Note: the PDK is modified. The flow below ran on ASAP7 with modified .lib files, in which the cells' delays, pin capacitances and power were randomly rescaled. The results are therefore not those of the original ASAP7. The other PDK files (.lef, .gds, wire RC) are unchanged.

`src/rtl/moldudp64_msg_beat_seq.sv`:
```
// Per-message beat sequencer: walks a MoldUDP64 message across DATA_BYTES-wide beats and emits lane masks.
// Optional macro MOLDUDP64_MASK_MSB_EN selects the MSB thermometer mask convention (lane 0 -> MSB).
module moldudp64_msg_beat_seq #(
  parameter int LEN_W      = 16,
  parameter int DATA_BYTES = 8,
  parameter int OFF_W      = 3
) (
  input  logic                  clk,
  input  logic                  rst,
  input  logic                  len_valid_i,
  output logic                  len_ready_o,
  input  logic [LEN_W-1:0]      len_i,
  input  logic [OFF_W-1:0]      off_i,
  output logic                  beat_valid_o,
  input  logic                  beat_ready_i,
  output logic [DATA_BYTES-1:0] beat_mask_o,
  output logic                  beat_first_o,
  output logic                  beat_last_o,
  output logic [OFF_W-1:0]      next_off_o
);

  localparam logic [0:0] ST_IDLE = 1'b0;
  localparam logic [0:0] ST_BUSY = 1'b1;

  logic [0:0]            state_r;
  logic [LEN_W-1:0]      rem_r;
  logic [OFF_W-1:0]      off_r;
  logic                  first_r;
  logic [OFF_W-1:0]      next_off_r;

  logic                  busy_s;
  logic                  last_s;
  logic                  fire_s;
  logic                  accept_s;
  logic [OFF_W:0]        space_s;
  logic [OFF_W:0]        take_s;
  logic [OFF_W:0]        end_s;
  logic [DATA_BYTES-1:0] mask_lsb_s;
  logic [DATA_BYTES-1:0] mask_s;

  // Lanes 0..n-1 set.
  function automatic logic [DATA_BYTES-1:0] thermo(input logic [OFF_W:0] n);
    logic [DATA_BYTES-1:0] t;
    for (int i = 0; i < DATA_BYTES; i++) begin
      t[i] = (i < int'(n));
    end
    return t;
  endfunction

  // Per-beat lane arithmetic and handshake decode; off+take kept one bit wider so a full beat reads as DATA_BYTES.
  always_comb begin
    busy_s  = (state_r == ST_BUSY) && !rst;
    space_s = (OFF_W+1)'(DATA_BYTES) - {1'b0, off_r};
    last_s  = (rem_r <= LEN_W'(space_s));
    if (last_s) begin
      take_s = rem_r[OFF_W:0];
    end else begin
      take_s = space_s;
    end
    end_s      = {1'b0, off_r} + take_s;
    mask_lsb_s = thermo(end_s) & ~thermo({1'b0, off_r});
    mask_s     = {DATA_BYTES{1'b0}};
`ifdef MOLDUDP64_MASK_MSB_EN
    for (int i = 0; i < DATA_BYTES; i++) begin
      mask_s[i] = mask_lsb_s[DATA_BYTES-1-i];
    end
`else
    mask_s = mask_lsb_s;
`endif
    fire_s = busy_s && beat_ready_i;
    if (busy_s) begin
      len_ready_o = last_s && beat_ready_i;
    end else begin
      len_ready_o = !rst;
    end
    accept_s = len_valid_i && len_ready_o;
  end

  assign beat_valid_o = busy_s;
  assign beat_mask_o  = busy_s ? mask_s : {DATA_BYTES{1'b0}};
  assign beat_first_o = busy_s && first_r;
  assign beat_last_o  = busy_s && last_s;
  assign next_off_o   = next_off_r;

  // Message walk; a length accepted on the last beat overrides the return to IDLE for zero-bubble chaining.
  always_ff @(posedge clk) begin
    if (rst) begin
      state_r    <= ST_IDLE;
      rem_r      <= {LEN_W{1'b0}};
      off_r      <= {OFF_W{1'b0}};
      first_r    <= 1'b0;
      next_off_r <= {OFF_W{1'b0}};
    end else begin
      if (fire_s) begin
        rem_r   <= rem_r - LEN_W'(take_s);
        off_r   <= {OFF_W{1'b0}};
        first_r <= 1'b0;
        if (last_s) begin
          next_off_r <= end_s[OFF_W-1:0];
          state_r    <= ST_IDLE;
        end
      end
      if (accept_s) begin
        rem_r   <= len_i;
        off_r   <= off_i;
        first_r <= 1'b1;
        if (len_i == {LEN_W{1'b0}}) begin
          next_off_r <= off_i;
          state_r    <= ST_IDLE;
        end else begin
          state_r <= ST_BUSY;
        end
      end
    end
  end

`ifdef FORMAL
  moldudp64_msg_beat_seq_chk #(
    .LEN_W(LEN_W), .DATA_BYTES(DATA_BYTES), .OFF_W(OFF_W)
  ) u_chk (
    .clk(clk), .rst(rst), .accept(accept_s), .len_i(len_i),
    .beat_valid(beat_valid_o), .beat_ready(beat_ready_i), .beat_last(beat_last_o),
    .mask(beat_mask_o), .take(take_s)
  );
`endif

endmodule

`ifdef FORMAL
// Property checker: mask shape and per-message byte accounting.
module moldudp64_msg_beat_seq_chk #(
  parameter int LEN_W      = 16,
  parameter int DATA_BYTES = 8,
  parameter int OFF_W      = 3
) (
  input logic                  clk,
  input logic                  rst,
  input logic                  accept,
  input logic [LEN_W-1:0]      len_i,
  input logic                  beat_valid,
  input logic                  beat_ready,
  input logic                  beat_last,
  input logic [DATA_BYTES-1:0] mask,
  input logic [OFF_W:0]        take
);
  logic [LEN_W:0] target_r;
  logic [LEN_W:0] acc_r;
  int             edges_s;

  // Mask shape.
  always_comb begin
    edges_s = 0;
    for (int i = 0; i < DATA_BYTES - 1; i++) begin
      edges_s = edges_s + ((mask[i] != mask[i+1]) ? 1 : 0);
    end
    if (!rst) begin
      assert (edges_s <= 2);
      if (beat_valid) begin
        assert ($countones(mask) == int'(take));
      end else begin
        assert (mask == {DATA_BYTES{1'b0}});
      end
    end
  end

  // Byte accounting across a message.
  always_ff @(posedge clk) begin
    if (rst) begin
      target_r <= {(LEN_W+1){1'b0}};
      acc_r    <= {(LEN_W+1){1'b0}};
    end else begin
      if (beat_valid && beat_ready) begin
        acc_r <= acc_r + (LEN_W+1)'($countones(mask));
        if (beat_last) begin
          assert (acc_r + (LEN_W+1)'($countones(mask)) == target_r);
        end
      end
      if (accept) begin
        target_r <= {1'b0, len_i};
        acc_r    <= {(LEN_W+1){1'b0}};
      end
    end
  end
endmodule
`endif
```
`config.mk`:
```
export PLATFORM = asap7
export DESIGN_NAME = moldudp64_msg_beat_seq
export DESIGN_NICKNAME = d
export VERILOG_FILES = /design/src/rtl/moldudp64_msg_beat_seq.sv
export SDC_FILE = /design/constraint.sdc
export NUM_CORES = 1
export LEC_CHECK = 0
export BUFFER_PORTS_ARGS = -buffer_cell BUFx2_ASAP7_75t_R
export CAP_MARGIN = 20
export CORE_MARGIN = 2
export CORE_UTILIZATION = 40
export CORNER = TC
export CTS_BUF_LIST = BUFx4_ASAP7_75t_R BUFx8_ASAP7_75t_R
export CTS_CLUSTER_DIAMETER = 5
export CTS_CLUSTER_SIZE = 24
export DETAILED_ROUTE_END_ITERATION = 7
export RECOVER_POWER = 100
export SLEW_MARGIN = 20
export SYNTH_ARGS = -nofsm -noshare
export SYNTH_HDL_FRONTEND = slang
export SYNTH_HIERARCHICAL = 1
export SYNTH_MINIMUM_KEEP_SIZE = 0
export SYNTH_SLANG_ARGS = --single-unit
export TC_NLDM_LIB_FILES = /design/modified/asap7sc7p5t_AO_RVT_TT_nldm_211120.lib /design/modified/asap7sc7p5t_INVBUF_RVT_TT_nldm_220122.lib /design/modified/asap7sc7p5t_OA_RVT_TT_nldm_211120.lib /design/modified/asap7sc7p5t_SIMPLE_RVT_TT_nldm_211120.lib /design/modified/asap7sc7p5t_SEQ_RVT_TT_nldm_220123.lib
```
`constraint.sdc`:
```
# times in ps, capacitances in fF
create_clock -name clk -period 1000 [get_ports clk]
set_input_delay 50 -clock clk [delete_from_list [all_inputs] [get_ports clk]]
set_output_delay 50 -clock clk [all_outputs]
set_load 1 [all_outputs]
```
`asap7_excerpts/config.mk`:
```
# Some lines of asap7/config.mk
# The design's config.mk overrides what is set with ?=.
export DONT_USE_CELLS          = *x1p*_ASAP7* *xp*_ASAP7*
export DONT_USE_CELLS          += SDF* ICG*
export IO_PLACER_H             ?= M4
export IO_PLACER_V             ?= M5
export MIN_ROUTING_LAYER       ?= M2
export MIN_CLK_ROUTING_LAYER   ?= M4
export MAX_ROUTING_LAYER       ?= M7
```
`asap7_excerpts/tech.lef`:
```
# Some lines of asap7/lef/asap7_tech_1x_201209.lef
LAYER M2
  TYPE ROUTING ;
  DIRECTION HORIZONTAL ;
  WIDTH 0.018 ;
  PITCH 0.045 0.036 ;
END M2
LAYER M3
  TYPE ROUTING ;
  DIRECTION VERTICAL ;
  PITCH 0.036 ;
  WIDTH 0.018 ;
END M3
LAYER M4
  TYPE ROUTING ;
  DIRECTION HORIZONTAL ;
  PITCH 0.048 ;
  WIDTH 0.024 ;
END M4
LAYER M5
  TYPE ROUTING ;
  DIRECTION VERTICAL ;
  PITCH 0.048 ;
  WIDTH 0.024 ;
END M5
LAYER M6
  TYPE ROUTING ;
  DIRECTION HORIZONTAL ;
  PITCH 0.064 ;
  WIDTH 0.032 ;
END M6
LAYER M7
  TYPE ROUTING ;
  DIRECTION VERTICAL ;
  PITCH 0.064 ;
  WIDTH 0.032 ;
  TYPE ROUTING ;
  DIRECTION VERTICAL ;
END M7
# Some lines of asap7/lef/asap7sc7p5t_28_R_1x_220121a.lef
SITE asap7sc7p5t
  CLASS CORE ;
  SIZE 0.054 BY 0.270 ;
END asap7sc7p5t
```
`asap7_excerpts/setRC.tcl`:
```
# Some lines of asap7/setRC.tcl
# kohm/um and fF/um, for estimates until the routed wires are extracted.
set_layer_rc -layer M2 -resistance 4.62311E-02 -capacitance 1.84542E-01
set_layer_rc -layer M3 -resistance 3.63251E-02 -capacitance 1.53955E-01
set_layer_rc -layer M4 -resistance 2.03083E-02 -capacitance 1.89434E-01
set_layer_rc -layer M5 -resistance 1.93005E-02 -capacitance 1.71593E-01
set_layer_rc -layer M6 -resistance 1.18619E-02 -capacitance 1.76146E-01
set_layer_rc -layer M7 -resistance 1.25311E-02 -capacitance 1.47030E-01
set_wire_rc -signal -resistance 3.23151E-02 -capacitance 1.73323E-01
set_wire_rc -clock -resistance 5.13971E-02 -capacitance 1.44549E-01
```
`asap7_excerpts/modified/cells.lib`:
```
/* Modified .lib (not the original ASAP7 values) */
/* Excerpt of the modified library that the flow read. It holds, for a selection of cell families,
   the type with the most total area after synthesis (run 1). It also covers part of the worst setup
   path after layout (run 1). Some of that path's arcs have their delay table, with only the index
   points near the path's slews and loads. Of an arc's conditions, only those that set its delay on
   the path are kept. Further tables are examples, with their first few index points only. All files
   have the units and conditions of the first. Everything else is left out. */
/* /design/modified/asap7sc7p5t_AO_RVT_TT_nldm_211120.lib (modified) */
library (asap7sc7p5t_AO_RVT_TT_nldm_211120) {
  delay_model : table_lookup;
  capacitive_load_unit (1,ff);
  leakage_power_unit : "1pW";
  time_unit : "1ps";
  voltage_unit : "1V";
  input_threshold_pct_fall : 50;
  input_threshold_pct_rise : 50;
  nom_voltage : 0.7;
  output_threshold_pct_fall : 50;
  output_threshold_pct_rise : 50;
  slew_lower_threshold_pct_fall : 10;
  slew_lower_threshold_pct_rise : 10;
  slew_upper_threshold_pct_fall : 90;
  slew_upper_threshold_pct_rise : 90;
  lu_table_template (delay_template_7x7_x1) {
    variable_1 : input_net_transition;
    variable_2 : total_output_net_capacitance;
  }
  cell (AO21x1_ASAP7_75t_R) {
    area : 0.08748;
    leakage_power () {
      value : 220.826;
    }
    pin (Y) {
      direction : output;
      function : "(A1 * A2) + (B)";
      timing () {
        related_pin : "B";
        timing_sense : positive_unate;
        timing_type : combinational;
        when : "(!A1 * A2)";
        cell_fall (delay_template_7x7_x1) {
          index_1 ("10, 20");
          index_2 ("0.72, 1.44, 2.88");
          values ( \
            "22.7202, 25.8632, 31.2846", \
            "25.3559, 28.4781, 33.9084" \
          );
        }
      }
    }
    pin (A1) {
      direction : input;
      capacitance : 0.533784;
    }
    pin (A2) {
      direction : input;
      capacitance : 0.547219;
    }
    pin (B) {
      direction : input;
      capacitance : 0.547908;
    }
  }
}
/* /design/modified/asap7sc7p5t_INVBUF_RVT_TT_nldm_220122.lib (modified) */
library (asap7sc7p5t_INVBUF_RVT_TT_nldm_211120) {
  lu_table_template (delay_template_7x7_x1) {
    variable_1 : input_net_transition;
    variable_2 : total_output_net_capacitance;
  }
  cell (BUFx2_ASAP7_75t_R) {
    area : 0.0729;
    leakage_power () {
      value : 305.594;
    }
    pin (Y) {
      direction : output;
      function : "A";
      timing () {
        related_pin : "A";
        timing_sense : positive_unate;
        timing_type : combinational;
        cell_fall (delay_template_7x7_x1) {
          index_1 ("5, 10");
          index_2 ("1.44, 2.88");
          values ( \
            "15.1446, 17.6445", \
            "16.5265, 19.0443" \
          );
        }
      }
    }
    pin (A) {
      direction : input;
      capacitance : 0.539622;
    }
  }
  cell (INVx1_ASAP7_75t_R) {
    area : 0.04374;
    leakage_power () {
      value : 76.7382;
    }
    pin (Y) {
      direction : output;
      function : "!A";
      timing () {
        related_pin : "A";
        timing_sense : negative_unate;
        timing_type : combinational;
        cell_rise (delay_template_7x7_x1) {
          index_1 ("5, 10, 20");
          index_2 ("0.72, 1.44, 2.88");
          values ( \
            "7.04529, 10.0381, 15.887", \
            "8.87335, 11.8482, 17.6592", \
            "11.8251, 15.574, 21.5879" \
          );
        }
      }
    }
    pin (A) {
      direction : input;
      capacitance : 0.626127;
    }
  }
}
/* /design/modified/asap7sc7p5t_OA_RVT_TT_nldm_211120.lib (modified) */
library (asap7sc7p5t_OA_RVT_TT_nldm_211120) {
  lu_table_template (delay_template_7x7_x1) {
    variable_1 : input_net_transition;
    variable_2 : total_output_net_capacitance;
  }
  cell (OA21x2_ASAP7_75t_R) {
    area : 0.10206;
    leakage_power () {
      value : 257.842;
    }
    pin (Y) {
      direction : output;
      function : "(A1 * B) + (A2 * B)";
      timing () {
        related_pin : "B";
        timing_sense : positive_unate;
        timing_type : combinational;
        when : "(A1 * !A2)";
        cell_rise (delay_template_7x7_x1) {
          index_1 ("20, 40");
          index_2 ("1.44, 2.88, 5.76");
          values ( \
            "19.9336, 22.833, 27.8743", \
            "23.1432, 26.0778, 31.1633" \
          );
        }
      }
    }
    pin (A1) {
      direction : input;
      capacitance : 0.471481;
    }
    pin (A2) {
      direction : input;
      capacitance : 0.497157;
    }
    pin (B) {
      direction : input;
      capacitance : 0.486756;
    }
  }
}
/* /design/modified/asap7sc7p5t_SIMPLE_RVT_TT_nldm_211120.lib (modified) */
library (asap7sc7p5t_SIMPLE_RVT_TT_nldm_211120) {
  lu_table_template (delay_template_7x7_x1) {
    variable_1 : input_net_transition;
    variable_2 : total_output_net_capacitance;
  }
  power_lut_template (power_template_7x7_x1) {
    variable_1 : input_transition_time;
    variable_2 : total_output_net_capacitance;
  }
  cell (AND2x2_ASAP7_75t_R) {
    area : 0.08748;
    leakage_power () {
      value : 172.254;
    }
    pin (Y) {
      direction : output;
      function : "(A * B)";
      internal_power () {
        related_pin : "B";
        rise_power (power_template_7x7_x1) {
          index_1 ("5, 10, 20");
          index_2 ("1.44, 2.88");
          values ( \
            "0.19786, 0.206817", \
            "0.194038, 0.202897", \
            "0.187154, 0.192295" \
          );
        }
      }
    }
    pin (A) {
      direction : input;
      capacitance : 0.401161;
    }
    pin (B) {
      direction : input;
      capacitance : 0.436847;
    }
  }
  cell (AND5x1_ASAP7_75t_R) {
    area : 0.11664;
    pin (Y) {
      direction : output;
      function : "(A * B * C * D * E)";
      timing () {
        related_pin : "C";
        timing_sense : positive_unate;
        timing_type : combinational;
        cell_rise (delay_template_7x7_x1) {
          index_1 ("10, 20, 40, 80");
          index_2 ("5.76, 11.52");
          values ( \
            "52.3305, 72.8102", \
            "54.0193, 74.4953", \
            "57.1561, 77.6513", \
            "62.5903, 83.2359" \
          );
        }
      }
    }
    pin (A) {
      direction : input;
      capacitance : 0.427827;
    }
    pin (B) {
      direction : input;
      capacitance : 0.388159;
    }
    pin (C) {
      direction : input;
      capacitance : 0.387389;
    }
    pin (D) {
      direction : input;
      capacitance : 0.388584;
    }
    pin (E) {
      direction : input;
      capacitance : 0.41917;
    }
  }
  cell (FAx1_ASAP7_75t_R) {
    area : 0.20412;
    leakage_power () {
      value : 335.259;
    }
    pin (CON) {
      direction : output;
      function : "(!A * !B) + (!A * !CI) + (!B * !CI)";
      timing () {
        related_pin : "B";
        timing_sense : negative_unate;
        timing_type : combinational;
        when : "(!A * CI)";
        cell_rise (delay_template_7x7_x1) {
          index_1 ("10, 20");
          index_2 ("1.44, 2.88, 5.76, 11.52");
          values ( \
            "18.9478, 26.7139, 41.9985, 72.3649", \
            "21.1196, 28.8902, 44.2521, 74.7456" \
          );
        }
      }
    }
    pin (SN) {
      direction : output;
      function : "(A * B * !CI) + (A * !B * CI) + (!A * B * CI) + (!A * !B * !CI)";
    }
    pin (A) {
      direction : input;
      capacitance : 1.69907;
    }
    pin (B) {
      direction : input;
      capacitance : 1.85694;
    }
    pin (CI) {
      direction : input;
      capacitance : 1.38985;
    }
  }
  cell (NAND2x1_ASAP7_75t_R) {
    area : 0.08748;
    leakage_power () {
      value : 97.622;
    }
    pin (Y) {
      direction : output;
      function : "(!A) + (!B)";
    }
    pin (A) {
      direction : input;
      capacitance : 0.802048;
    }
    pin (B) {
      direction : input;
      capacitance : 0.802168;
    }
  }
  cell (NAND3x1_ASAP7_75t_R) {
    area : 0.16038;
    pin (Y) {
      direction : output;
      function : "(!A) + (!B) + (!C)";
      timing () {
        related_pin : "C";
        timing_sense : negative_unate;
        timing_type : combinational;
        cell_fall (delay_template_7x7_x1) {
          index_1 ("5, 10, 20");
          index_2 ("0.72, 1.44, 2.88");
          values ( \
            "7.09751, 8.70975, 11.9023", \
            "8.06535, 9.69054, 12.8928", \
            "9.42178, 11.1858, 14.5108" \
          );
        }
      }
    }
    pin (A) {
      direction : input;
      capacitance : 1.0478;
    }
    pin (B) {
      direction : input;
      capacitance : 1.02087;
    }
    pin (C) {
      direction : input;
      capacitance : 0.97848;
    }
  }
  cell (NOR2x1_ASAP7_75t_R) {
    area : 0.08748;
    leakage_power () {
      value : 84.5247;
    }
    pin (Y) {
      direction : output;
      function : "(!A * !B)";
      timing () {
        related_pin : "A";
        timing_sense : negative_unate;
        timing_type : combinational;
        cell_fall (delay_template_7x7_x1) {
          index_1 ("20, 40");
          index_2 ("0.72, 1.44");
          values ( \
            "10.519, 12.6486", \
            "13.9441, 16.9322" \
          );
        }
      }
    }
    pin (A) {
      direction : input;
      capacitance : 1.01137;
    }
    pin (B) {
      direction : input;
      capacitance : 1.02735;
    }
  }
  cell (OR3x1_ASAP7_75t_R) {
    area : 0.08748;
    leakage_power () {
      value : 132.374;
    }
    pin (Y) {
      direction : output;
      function : "(A) + (B) + (C)";
      timing () {
        related_pin : "A";
        timing_sense : positive_unate;
        timing_type : combinational;
        cell_rise (delay_template_7x7_x1) {
          index_1 ("5, 10");
          index_2 ("0.72, 1.44, 2.88");
          values ( \
            "12.2403, 15.0558, 20.4062", \
            "13.782, 16.5921, 21.951" \
          );
        }
      }
    }
    pin (A) {
      direction : input;
      capacitance : 0.656575;
    }
    pin (B) {
      direction : input;
      capacitance : 0.613899;
    }
    pin (C) {
      direction : input;
      capacitance : 0.614216;
    }
  }
  cell (XNOR2x2_ASAP7_75t_R) {
    area : 0.16038;
    leakage_power () {
      value : 281.479;
    }
    pin (Y) {
      direction : output;
      function : "(A * B) + (!A * !B)";
      timing () {
        related_pin : "A";
        timing_sense : positive_unate;
        timing_type : combinational;
        when : "B";
        cell_rise (delay_template_7x7_x1) {
          index_1 ("5, 10");
          index_2 ("1.44, 2.88");
          values ( \
            "18.769, 21.9366", \
            "19.7586, 22.9258" \
          );
        }
      }
      internal_power () {
        related_pin : "B";
        when : "!A";
        rise_power (power_template_7x7_x1) {
          index_1 ("5, 10, 20");
          index_2 ("1.44, 2.88, 5.76");
          values ( \
            "0.41134, 0.417924, 0.424394", \
            "0.408015, 0.414326, 0.420559", \
            "0.403118, 0.409429, 0.416016" \
          );
        }
      }
    }
    pin (A) {
      direction : input;
      capacitance : 0.982382;
    }
    pin (B) {
      direction : input;
      capacitance : 0.949751;
    }
  }
}
/* /design/modified/asap7sc7p5t_SEQ_RVT_TT_nldm_220123.lib (modified) */
library (asap7sc7p5t_SEQ_RVT_TT_nldm_220123) {
  lu_table_template (delay_template_7x7) {
    variable_1 : input_net_transition;
    variable_2 : total_output_net_capacitance;
  }
  power_lut_template (passive_power_template_7x1) {
    variable_1 : input_transition_time;
  }
  cell (DFFHQNx1_ASAP7_75t_R) {
    area : 0.2916;
    leakage_power () {
      value : 319.334;
    }
    pin (QN) {
      direction : output;
      function : "IQN";
      timing () {
        related_pin : "CLK";
        timing_sense : non_unate;
        timing_type : rising_edge;
        cell_rise (delay_template_7x7) {
          index_1 ("10, 20, 40");
          index_2 ("11.52, 23.04");
          values ( \
            "59.021, 86.4096", \
            "60.9768, 88.368", \
            "64.2276, 91.6092" \
          );
        }
      }
    }
    pin (CLK) {
      direction : input;
      capacitance : 0.43201;
      internal_power () {
        when : "(!D * !QN)";
        fall_power (passive_power_template_7x1) {
          index_1 ("5, 10");
          values ( \
            "0.642697, 0.638854" \
          );
        }
      }
    }
    pin (D) {
      direction : input;
      capacitance : 0.508528;
    }
    ff (IQN,IQNN) {
      clocked_on : "CLK";
      next_state : "!D";
    }
  }
}
```
# results with the modified .lib
; ---- After elaboration in Yosys (flattened, before gate mapping)
; Index checks and enable logic that the tools add are counted.
; Widths: inputs -> output; s select.
[op_classes]
n_addsub = 3
magnitude_cmp = 16
muxes = 17
bitwise = 2
reduce_logical = 11
[op_table]
columns = op, n
row1 = $mux 16, 2
row2 = $mux 3, 6
row3 = $le 16x4->1, 1
row4 = $logic_not 16->1, 1
row5 = $lt 3x4->1 const A, 4
row6 = $sub 16x4->16, 1
row7 = $lt 3x3->1 const A, 3
row8 = $and 8x8->8, 1
row9 = $lt 1x4->1 const A, 2
row10 = $lt 2x4->1 const A, 2
row11 = $mux 8, 1
row12 = $not 7->8, 1
row13 = $mux 1, 7
row14 = $logic_and 1x1->1, 6
row15 = $lt 1x3->1 const A, 2
row16 = $lt 2x3->1 const A, 2
row17 = $add 3x4->4, 1
row18 = $mux 4, 1
row19 = $reduce_bool 2->1, 2
row20 = $sub 4x3->4 const A, 1
row21 = $reduce_and 2->1, 1
row22 = $logic_not 1->1, 1
[totals]
regBits = 24
input_bits = 23
wordCells = 54

; ---- Logic depth before layout (Yosys ltp)
; Gate-level depths: netlist (run 1).
[logic_depth]
ltp_word = 8
ltp_mapped = 13
mapped_depth_nobuf = 11

; ---- Worst setup path after synthesis (run 1)
; OpenSTA, ideal clock, no wires.
[synth_timing]
path_type = register to output
startpoint = register off_r[1]
endpoint = output beat_mask_o[5]
arrival_ps = 331.4
required_time_ps = 950.0
path_slack_ps = 618.6
path_stages_with_launch = 14
n_path_buf = 2
path_cell_list = DFFHQNx1 BUFx6f AO31x2 AND5x2 OA21x2 AND2x2 NOR2x1 AO21x1 FAx1 AND4x1 NAND3x1 AND3x1 OA211x2 BUFx2
[synth_between]
elab_chain_cells = 7
word_cells_on_any_way = 9
classes_between = add/sub (2) / order compare (3) / mux (2) / bitwise (2)
[synth_lines]
columns = item, line
row1 = from (decl), 27  ; logic [OFF_W-1:0] off_r;
row2 = from (signal assigned), 90  ; off_r <= {OFF_W{1'b0}};
row3 = from (signal assigned), 96  ; off_r <= {OFF_W{1'b0}};
row4 = from (signal assigned), 105  ; off_r <= off_i;
row5 = $sub 4x3->4, 53  ; space_s = (OFF_W+1)'(DATA_BYTES) - {1'b0, off_r};
row6 = $le 16x4->1, 54  ; last_s = (rem_r <= LEN_W'(space_s));
row7 = $mux 4, 55  ; if (last_s) begin
row8 = $add 3x4->4, 60  ; end_s = {1'b0, off_r} + take_s;
row9 = $lt 3x4->1, 45  ; t[i] = (i < int'(n));
row10 = $and 8x8->8 *, 61  ; mask_lsb_s = thermo(end_s) & ~thermo({1'b0, off_r});
row11 = $mux 8 *, 80  ; assign beat_mask_o = busy_s ? mask_s : {DATA_BYTES{1'b0}};
row12 = to (decl), 16  ; output logic [DATA_BYTES-1:0] beat_mask_o,
; Mark *: on every way between the ends. The rest lies on a longest branch, timed or not.

; ---- Worst setup path after layout (run 1)
; Ends and elaborated chain as after synthesis.

; ---- Cells and area after synthesis (run 1), for the excerpt's cell types
[synth_cells_by_type]
columns = cell_type, n, total_area_um2
row1 = DFFHQNx1, 24, 6.998
row2 = XNOR2x2, 14, 2.245
row3 = AND2x2, 21, 1.837
row4 = OA21x2, 14, 1.429
row5 = AO21x1, 15, 1.312
row6 = OR3x1, 15, 1.312
row7 = BUFx2, 15, 1.094
row8 = INVx1, 19, 0.831
row9 = NAND2x1, 9, 0.787
row10 = NOR2x1, 6, 0.525
row11 = NAND3x1, 2, 0.321
row12 = AND5x1, 2, 0.233
row13 = FAx1, 1, 0.204
row14 = other types (27), 104, 13.137
row15 = total, 261, 32.266

; ---- Cell delays on the worst setup path of the routed design (run 1)
; Loads are pin plus wire capacitance. Wire resistance can move a delay away from a plain table lookup.
[layout_launch]
path_type = register to output
launch_clock_arrival_ps = 44.3
[layout_path_arcs]
columns = cell_type, pins, edge_in_out, wire_delay_in_ps, in_slew_ps, output_load_fF, arc_delay_ps
row1 = DFFHQNx1, CLK -> QN, rise -> rise, 0.0, 22.7, 15.49, 69.6
row2 = AO31x2, A2 -> Y, rise -> rise, 3.0, 90.9, 3.19, 41.0
row3 = AND5x1, C -> Y, rise -> rise, 0.4, 21.8, 1.77, 40.1
row4 = OA21x2, B -> Y, rise -> rise, 0.1, 21.9, 1.67, 20.7
row5 = AND2x2, B -> Y, rise -> rise, 0.1, 11.3, 5.60, 26.7
row6 = NOR2x1, A -> Y, rise -> fall, 0.7, 26.5, 0.59, 11.2
row7 = AO21x1, B -> Y, fall -> fall, 0.0, 10.4, 1.94, 27.8
row8 = FAx1, B -> CON, fall -> rise, 0.1, 19.4, 3.31, 31.0
row9 = AND4x1, A -> Y, rise -> rise, 0.1, 55.8, 1.05, 34.9
row10 = NAND3x1, C -> Y, rise -> fall, 0.1, 15.8, 0.96, 9.4
row11 = AND3x1, C -> Y, fall -> fall, 0.0, 12.4, 1.31, 17.4
row12 = OA211x2, C -> Y, fall -> fall, 0.1, 11.5, 0.59, 29.0
row13 = BUFx2, A -> Y, fall -> fall, 0.0, 9.9, 1.17, 16.0
[layout_capture]
arrival_ps = 424.2
required_time_ps = 950.0
path_slack_ps = 525.8

# results with the modified .lib
==> flow_summary.ini, run 1 <==
[run_status]
status = finished clean

[critical_path]
regToRegEndpoint = next_off_o[1]
worst-path-max-fanout = 18
end_kind = output pin
start_kind = flip-flop
r2r-start = off_r[1]
r2r_slack_ps = 650
crit_arrival_ps = 424
crit_start = off_r[1]
crit_path_end = beat_mask_o[5]
crit_type = flip-flop to output pin
required_ps = 950
rr_worst_depth = 9

[grt]
grt_usage = 0.0510
grt_pass1_wl_um = 1130
grt_pass1_vias = 2259
grt_remaining_overflow = 0
grt_max_degree = 25

[timing]
slew_headroom = 0.659
final.setup.tns_ps = 0
worst_slew_pin_slew_ps = 109
rsz0062_at_grt = no
maxSlewViolCount = 0
clock_skew_ps = 3.00
timing.fmax_ghz = 2.11
period_share = 0.474
hold_violations = 0
post-route-min-period_ps = 474
finalSetupViolCount = 0

[floorplan]
rows = 32
fp.dieW_um = 13.0
ioPinCount = 38
die_area_um2 = 169
design.core.area_um2 = 77.0
start_util = 0.419
dieHeight_um = 13.0

[synth]
synth_fa_ha_area_frac = 0.0104
synth_area_leaders = DFFHQNx1 22%, XNOR2x2 7.0%, AND2x2 5.7%
synth_seq_cells = 24
synth-compound-area-share = 0.279
synth_comb_area_leader = simple AND/OR/NAND/NOR gates
yosysTopAreaCell = DFFHQNx1
ys_warn_count = 32
synth_seq_area_share = 0.217
netlist_area_um2 = 32.3
avgSynthCellArea_um2 = 0.124
syn-num-nets = 285
synth_cell_types = 40
synth_xor_area_frac = 0.0845
synth_cells = 261
synth_top_area_share = 0.217
synthSimpleGateAreaFrac = 0.315

[place]
dp.cells = 339
place_hpwl_um = 554
gp_congestion = 0.560
io_buffers = 37

[drt]
vias = 2443
wl_per_cell_um = 2.10
vias_per_cell = 7.12
drt_iter0_markers = 60
dr_wl_m3_um = 320
wl_um = 721
drt_pass1_iterations = 3
remaining_drc_errors = 0
detail-route-antenna-nets = 0
m4_wirelength_um = 56
drt-m2-wl_um = 315

[cts]
clk_latency_ps = 44
h-tree-depth = 1
cts_buffer_depth = 2
root_buffer = BUFx4
postCtsResizedCells = 0
postCtsHoldBufs = 0
cts_buffers = 3
cts_tree = done
post-cts-setup-buffers = 0
clkSinkCount = 24
clkTransAtPathRegs_ps = 23

[finish]
seq_area_um2 = 7.00
syn_to_final_growth_pct = 7.14
nNetsFinal = 304
nFillCells = 421
multiInputGateArea_um2 = 21.8
drive_above_1_share = 0.444
diodes = 0
fin_cells = 343

[hold_path]
worst_hold_path_type = input pin to flip-flop

[flow_run]
maxCapViolations = 0

[power_and_ir_drop]
power_density_mw_per_mm2 = 2890
power_leakage_nw = 44.3
ir_drop_mv = 0.840
-- metrics by stage --
stage	hold slack, ps	utilization	cell area (um2)	total power, mW	worst slack, ps
floorplan	46.4	-	32.3	0.0807	619
CTS	27.9	0.455	35.0	0.101	528
global placement	48.1	0.450	34.6	0.0860	583
global route	28.0	0.449	34.6	0.103	509
detailed placement	48.3	0.450	34.6	0.0860	578
finish	28.3	0.449	34.6	0.100	526
-- flip-flops by register name, indices dropped and copies added, names as in the netlist --
| name | count |
|---|---|
| first_r | 1 |
| next_off_o | 3 |
| off_r | 3 |
| rem_r | 16 |
| state_r | 1 |
-- cells in the mapped netlist --
cell type,n
DFFHQNx1,24
AND2x2,21
INVx1,19
AND3x1,18
AO21x1,15
BUFx2,15
OR3x1,15
OA21x2,14
XNOR2x2,14
OA211x2,12
AND4x1,10
NAND2x1,9
NOR2x1,6
OAI21x1,6
OR2x2,6
AO22x2,5
AOI211x1,5
AO221x1,4
AOI21x1,4
BUFx6f,4
OR4x1,4
BUFx3,3
NOR3x1,3
XOR2x2,3
AND5x1,2
AND5x2,2
AO32x1,2
NAND3x1,2
OAI22x1,2
OR5x1,2
AO211x2,1
AO31x2,1
BUFx12f,1
FAx1,1
MAJx2,1
NOR2x2,1
OA221x2,1
OA22x2,1
OA33x2,1
OR2x6,1
-- critical path, cell delays in order (launching register included) --
cell and delay (ps):
DFFHQNx1 70, AO31x2 41, AND5x1 40, OA21x2 21, AND2x2 27, NOR2x1 11
AO21x1 28, FAx1 31, AND4x1 35, NAND3x1 9, AND3x1 17, OA211x2 29
BUFx2 16
-- cell usage in the layout (no fill, tap or decap), types with 4 or more instances in the layout --
cell type | synthesis | final
AND2x2 | 21 | 21
AND3x1 | 18 | 18
AND4x1 | 10 | 10
AND5x1 | 2 | 4
AO21x1 | 15 | 15
AO221x1 | 4 | 4
AO22x2 | 5 | 5
AOI211x1 | 5 | 5
AOI21x1 | 4 | 4
BUFx2 | 15 | 37
DFFHQNx1 | 24 | 24
INVx1 | 19 | 19
NAND2x1 | 9 | 9
NOR2x1 | 6 | 6
OA211x2 | 12 | 12
OA21x2 | 14 | 14
OAI21x1 | 6 | 6
OR2x2 | 6 | 7
OR3x1 | 15 | 15
OR4x1 | 4 | 4
XNOR2x2 | 14 | 14
-- power breakdown --
part / internal, mW / switching (mW)
logic: 0.0248 / 0.0192
clock network: 0.00686 / 0.00901
registers: 0.0359 / 0.00414
total: 0.0676 / 0.0323
-- area by class of cell --
class | instances | area share
clock buffer | 3 | 0.00886
tap | 64 | 0.0540
multi-input combinational | 195 | 0.631
timing repair buffer | 37 | 0.0780
inverter | 19 | 0.0240
clock inverter | 1 | 0.00211
sequential | 24 | 0.202
-- how the worst min path moves through the flow --
stage | startpoint | endpoint | slack (ps) | cells past startpoint
after floorplan | next_off_o[1] | next_off_o[1] | 46 | 2
after global placement | next_off_o[1] | next_off_o[1] | 48 | 2
after detailed placement | next_off_o[1] | next_off_o[1] | 48 | 2
after CTS | off_i[2] | off_r[2] | 28 | 3
after global routing | off_i[2] | off_r[2] | 28 | 3
final | off_i[1] | off_r[1] | 28 | 3
-- kinds of logic (layout without fill, tap and decap cells) --
kind of cell               after synthesis  in the layout
AOI/OAI and AO/OA                       74             74
DFF                                     24             24
buffers and inverters                   42             60
xor gates and xnor gates                17             17
adders and majority gates                2              2
and+or+nand+nor                        102            102
-- metal layers --
| metal | global-route usage | part of all wire |
|---|---|---|
| M3 | 0.0939 | 0.44 |
| M5 | 0.0151 | 0.040 |
| M2 | 0.124 | 0.44 |
| M6 | 0 | 0 |
| M7 | 0 | 0 |
| M4 | 0.0148 | 0.078 |
(Power assumes the default switching activity.)
==> run 2, diff against run 1 <==
clock period = 490 ps   (was 1000 ps; I/O delays follow)
# results with the modified .lib
==> run 2 against run 1 <==
  * Sequential share of layout area shrank 0.051 points
  * Critical path depth unchanged
  * Global-route usage is 0.078 points lower
  * Utilization increased by 0.11 points
  * Flip-flop and latch count stayed put
  * Via count rose by 0.57%
  * Highest routed layer unchanged
==> flow_summary.ini, run 2 (synthesis gave the netlist of run 1 again) <==
[floorplan]
design.core.area_um2 = 77.0
fp.dieW_um = 13.0
start_util = 0.419
die_area_um2 = 169
dieHeight_um = 13.0
ioPinCount = 38
rows = 32

[power_and_ir_drop]
p_int_uw = 145
power_frac_seq = 0.390
p_comb_frac = 0.426
switching_power_uw = 65.3
clockPowerShare = 0.184
switching_share = 0.311
power_leakage_nw = 44.6
ir_drop_mv = 1.37
power_density_mw_per_mm2 = 6050

[cts]
clk_latency_ps = 44
postCtsHoldBufs = 0
postCtsResizedCells = 0
h-tree-depth = 1
cts_buffers = 3
post-cts-setup-buffers = 0
cts_tree = done
clkTransAtPathRegs_ps = 22
root_buffer = BUFx4
cts_buffer_depth = 2
clkSinkCount = 24

[timing]
timing.fmax_ghz = 2.23
period_share = 0.915
rsz0062_at_grt = no
post-route-min-period_ps = 448
maxSlewViolCount = 0
worst_slew_pin_slew_ps = 110
hold_violations = 0
clock_skew_ps = 2.52
hold_slack_ps = 3.16
slew_headroom = 0.656
finalSetupViolCount = 0
final.setup.tns_ps = 0

[drt]
drt_iter0_markers = 72
wl_um = 712
vias = 2457
vias_per_cell = 7.16
drt-m2-wl_um = 306
wl_per_cell_um = 2.08
detail-route-antenna-nets = 0
dr_wl_m3_um = 313
remaining_drc_errors = 0
drt_pass1_iterations = 2
m4_wirelength_um = 61

[finish]
final_common_cell = BUFx2
diodes = 0
syn_to_final_growth_pct = 7.41
largest_reg_flops = 16
nNetsFinal = 304
top_register = rem_r
drive_above_1_share = 0.441
nFillCells = 410
mostFrequentLayoutCells = 37 x BUFx2, 24 x DFFHQNx1, 21 x AND2x2

[place]
gp_congestion = 0.560
io_buffers = 37
place_hpwl_um = 554

[critical_path]
required_ps = 466
crit_type = flip-flop to output pin
worst-path-max-fanout = 18
crit_arrival_ps = 424
worst_path_largest_cell_delay_ps = 69
cp_cell_sequence = AO31x2 > AND5x1 > OA21x2 > AND2x2 > NOR2x1 > AO21x1 > FAx1 > AND4x1 > NAND3x1 > AND3x1 > OA211x2 > BUFx2
end_kind = output pin
rr_worst_depth = 9
slowest_stage = DFFHQNx1
r2r-start = off_r[1]
regToRegEndpoint = next_off_o[1]
r2r_slack_ps = 142
start_kind = flip-flop

[hold_path]
worst_hold_path_type = input pin to flip-flop
min_from = off_i[2]
hold_path_depth = 3
min_to = off_r[2]

[grt]
grt_remaining_overflow = 0
grt_max_degree = 25
grt_pass1_wl_um = 1120
grt_usage = 0.0502
grt_pass1_vias = 2240

[flow_run]
maxCapViolations = 0

[run_status]
status = finished clean
run 2: worst max-delay path, delay by kind of cell (launching register included):
kind,cells,cell delay [ps]
simple gates,6,140
compound gates,4,118
flops,1,69
fa+ha+maj,1,31
buf+inv,1,16
run 2: layer usage:
layer	vias up	GRT usage	share of wire
M1	977	-	-
M4	22	0.0162	0.086
M7	-	0	0
M6	0	0	0
M5	0	0.0146	0.042
M3	108	0.0906	0.44
M2	1350	0.123	0.43
run 2: worst max path at each step:
stage             start             end  cells after the start
3_5_place_dp   off_r[1]  beat_mask_o[5]                     12
5_1_grt        off_r[1]  beat_mask_o[5]                     12
4_1_cts        off_r[1]  beat_mask_o[5]                     12
6_report       off_r[1]  beat_mask_o[5]                     12
2_1_floorplan  off_r[1]  beat_mask_o[5]                     13
3_3_place_gp   off_r[1]  beat_mask_o[5]                     12
run 2: through the flow:
stage / area, um2 / utilization / total power [mW] / setup WS (ps) / std cells
2_1_floorplan: 32.3 / - / 0.165 / 134 / 261
3_3_place_gp: 34.6 / 0.450 / 0.175 / 98.7 / 339
3_5_place_dp: 34.6 / 0.450 / 0.175 / 93.8 / 339
4_1_cts: 35.1 / 0.456 / 0.212 / 44.7 / 343
5_1_grt: 34.7 / 0.450 / 0.217 / 26.5 / 343
6_report: 34.7 / 0.450 / 0.210 / 41.9 / 343
run 2: power by group through the flow:
stage                     logic (mW)  registers [mW]  clock network [mW]
after floorplan               0.0841          0.0806                   0
after detailed placement      0.0908          0.0845                   0
final                         0.0894          0.0819              0.0386
after CTS                     0.0911          0.0819              0.0388
after global routing          0.0937          0.0825              0.0406
after global placement        0.0909          0.0844                   0
run 2: area by class of cell:
class | instances | area [um2] | share of cell area
clock buffer | 4 | 0.481 | 0.0139
timing repair buffer | 37 | 2.70 | 0.0778
sequential | 24 | 7.00 | 0.202
tap | 64 | 1.87 | 0.0538
inverter | 19 | 0.831 | 0.0240
multi-input combinational | 195 | 21.8 | 0.629
==> run 3, diff against run 2 <==
==> constraint.sdc (replaced) <==
# times in ps, capacitances in fF
create_clock -name clk -period 490 [get_ports clk]
set_input_delay 49 -clock clk [delete_from_list [all_inputs] [get_ports clk]]
set_output_delay 49 -clock clk [all_outputs]
set_load 1 [all_outputs]
# results with the modified .lib
==> run 3 against run 2 <==
  * Critical endpoint is now beat_mask_o[6]
  * Via count rose by 1.5%
  * Clock power shrank 1%
  * Combinational power is essentially flat
  * Largest power group unchanged
  * Die area stayed put
  * Global-route usage increased by 0.069 points
==> flow_summary.ini, run 3 (synthesis gave the netlist of run 1 again) <==
[power_and_ir_drop]
power_density_mw_per_mm2 = 6030
clockPowerShare = 0.182
switching_power_uw = 64.7
power_frac_seq = 0.389
p_int_uw = 144
ir_drop_mv = 1.51
switching_share = 0.309
p_comb_frac = 0.428
power_leakage_nw = 44.8

[cts]
h-tree-depth = 1
post-cts-setup-buffers = 0
cts_buffer_depth = 2
root_buffer = BUFx4
cts_tree = done
clkSinkCount = 24
postCtsHoldBufs = 0
cts_buffers = 3
postCtsResizedCells = 0
clk_latency_ps = 44
clkTransAtPathRegs_ps = 22

[hold_path]
worst_hold_path_type = input pin to flip-flop

[timing]
final.setup.tns_ps = 0
timing.fmax_ghz = 2.14
worst_slack_ps = 22.1
period_share = 0.955
post-route-min-period_ps = 468
hold_slack_ps = 28.1
clock_skew_ps = 3.00
rsz0062_at_grt = no
finalSetupViolCount = 0
maxSlewViolCount = 0
slew_headroom = 0.649
worst_slew_pin_slew_ps = 112
hold_violations = 0

[drt]
vias_per_cell = 7.25
drt_pass1_iterations = 5
wl_per_cell_um = 2.08
remaining_drc_errors = 0
wl_um = 717
detail-route-antenna-nets = 0
vias = 2495
drt_iter0_markers = 69

[grt]
grt_usage = 0.0509
grt_pass1_wl_um = 1140
grt_max_degree = 25
grt_pass1_vias = 2293
grt_remaining_overflow = 0

[run_status]
status = finished clean

[finish]
syn_to_final_growth_pct = 7.59
nNetsFinal = 305
largest_reg_flops = 16
diodes = 0
drive_above_1_share = 0.436
top_register = rem_r
post-route-util = 0.451
mostFrequentLayoutCells = 37 x BUFx2, 24 x DFFHQNx1, 21 x AND2x2
final_common_cell = BUFx2

[place]
gp_congestion = 0.562
place_hpwl_um = 557
dp_slack_ps = 74.2
io_buffers = 37

[critical_path]
crit_type = flip-flop to output pin
crit_buf_inv = 1
cp_cell_sequence = AO31x2 > AND5x1 > OA21x2 > AND2x2 > NOR2x1 > AO21x1 > FAx1 > AND4x1 > NAND3x1 > AND3x1 > OA211x2 > BUFx2
start_kind = flip-flop
cp_top_family = simple AND/OR/NAND/NOR gates
crit_arrival_ps = 419
slowest_stage = DFFHQNx1
worst-path-max-fanout = 16
r2r_slack_ps = 148
required_ps = 441
end_kind = output pin
worst_path_largest_cell_delay_ps = 64

[floorplan]
ioPinCount = 38
design.core.area_um2 = 77.0
start_util = 0.419
rows = 32
dieHeight_um = 13.0
fp.dieW_um = 13.0
die_area_um2 = 169

[flow_run]
maxCapViolations = 0
-- run 3: cell count changes in the layout (fill, tap and decap cells not counted) --
cell	delta
AO22x1	+2
BUFx3	+1
AO22x2	-2
-- run 3: metrics by stage --
step	cell area [um2]	instances	total power, mW
final	34.7	344	0.209
after detailed placement	34.7	340	0.175
after CTS	35.2	344	0.212
after floorplan	32.3	261	0.165
after global placement	34.7	340	0.175
after global routing	34.7	344	0.216
-- run 3: layer usage --
| layer | global-route usage | routed length (um) |
|---|---|---|
| M2 | 0.127 | 319 |
| M5 | 0.0137 | 25 |
| M3 | 0.0935 | 316 |
| M4 | 0.0133 | 55 |
| M7 | 0 | 0 |
| M6 | 0 | 0 |
-- run 3: layout make-up --
type / instances / area, um2
Fill cell: 417 / 42.3
Multi-Input combinational cell: 195 / 21.8
Sequential cell: 24 / 7.00
Timing Repair Buffer: 38 / 2.78
Tap cell: 64 / 1.87
Inverter: 19 / 0.831
Clock buffer: 4 / 0.481
-- run 3: path summary, 6_finish.rpt --
path,startpoint,endpoint,cells after the start
worst max register to register,off_r[0],next_off_o[1],9
worst min-delay path,off_i[1],off_r[1],3
worst min register to register,next_off_o[1],next_off_o[1],2
worst max-delay path,off_r[0],beat_mask_o[6],12
-- run 3: worst register-to-register path, stage by stage (launching register included) --
cell	delay [ps]
DFFHQNx1	64
AO31x2	43
AND5x1	40
OA21x2	21
AND2x2	27
NOR2x1	12
AO21x1	28
FAx1	57
AND2x2	32
OA21x2	18
-- run 3: power by group through the flow --
stage	Sequential (mW)	Clock, mW	Combinational, mW
final	0.0814	0.0382	0.0896
after global routing	0.0820	0.0401	0.0937
after CTS	0.0815	0.0386	0.0916
after detailed placement	0.0841	0	0.0912
after global placement	0.0841	0	0.0914
after floorplan	0.0806	0	0.0841
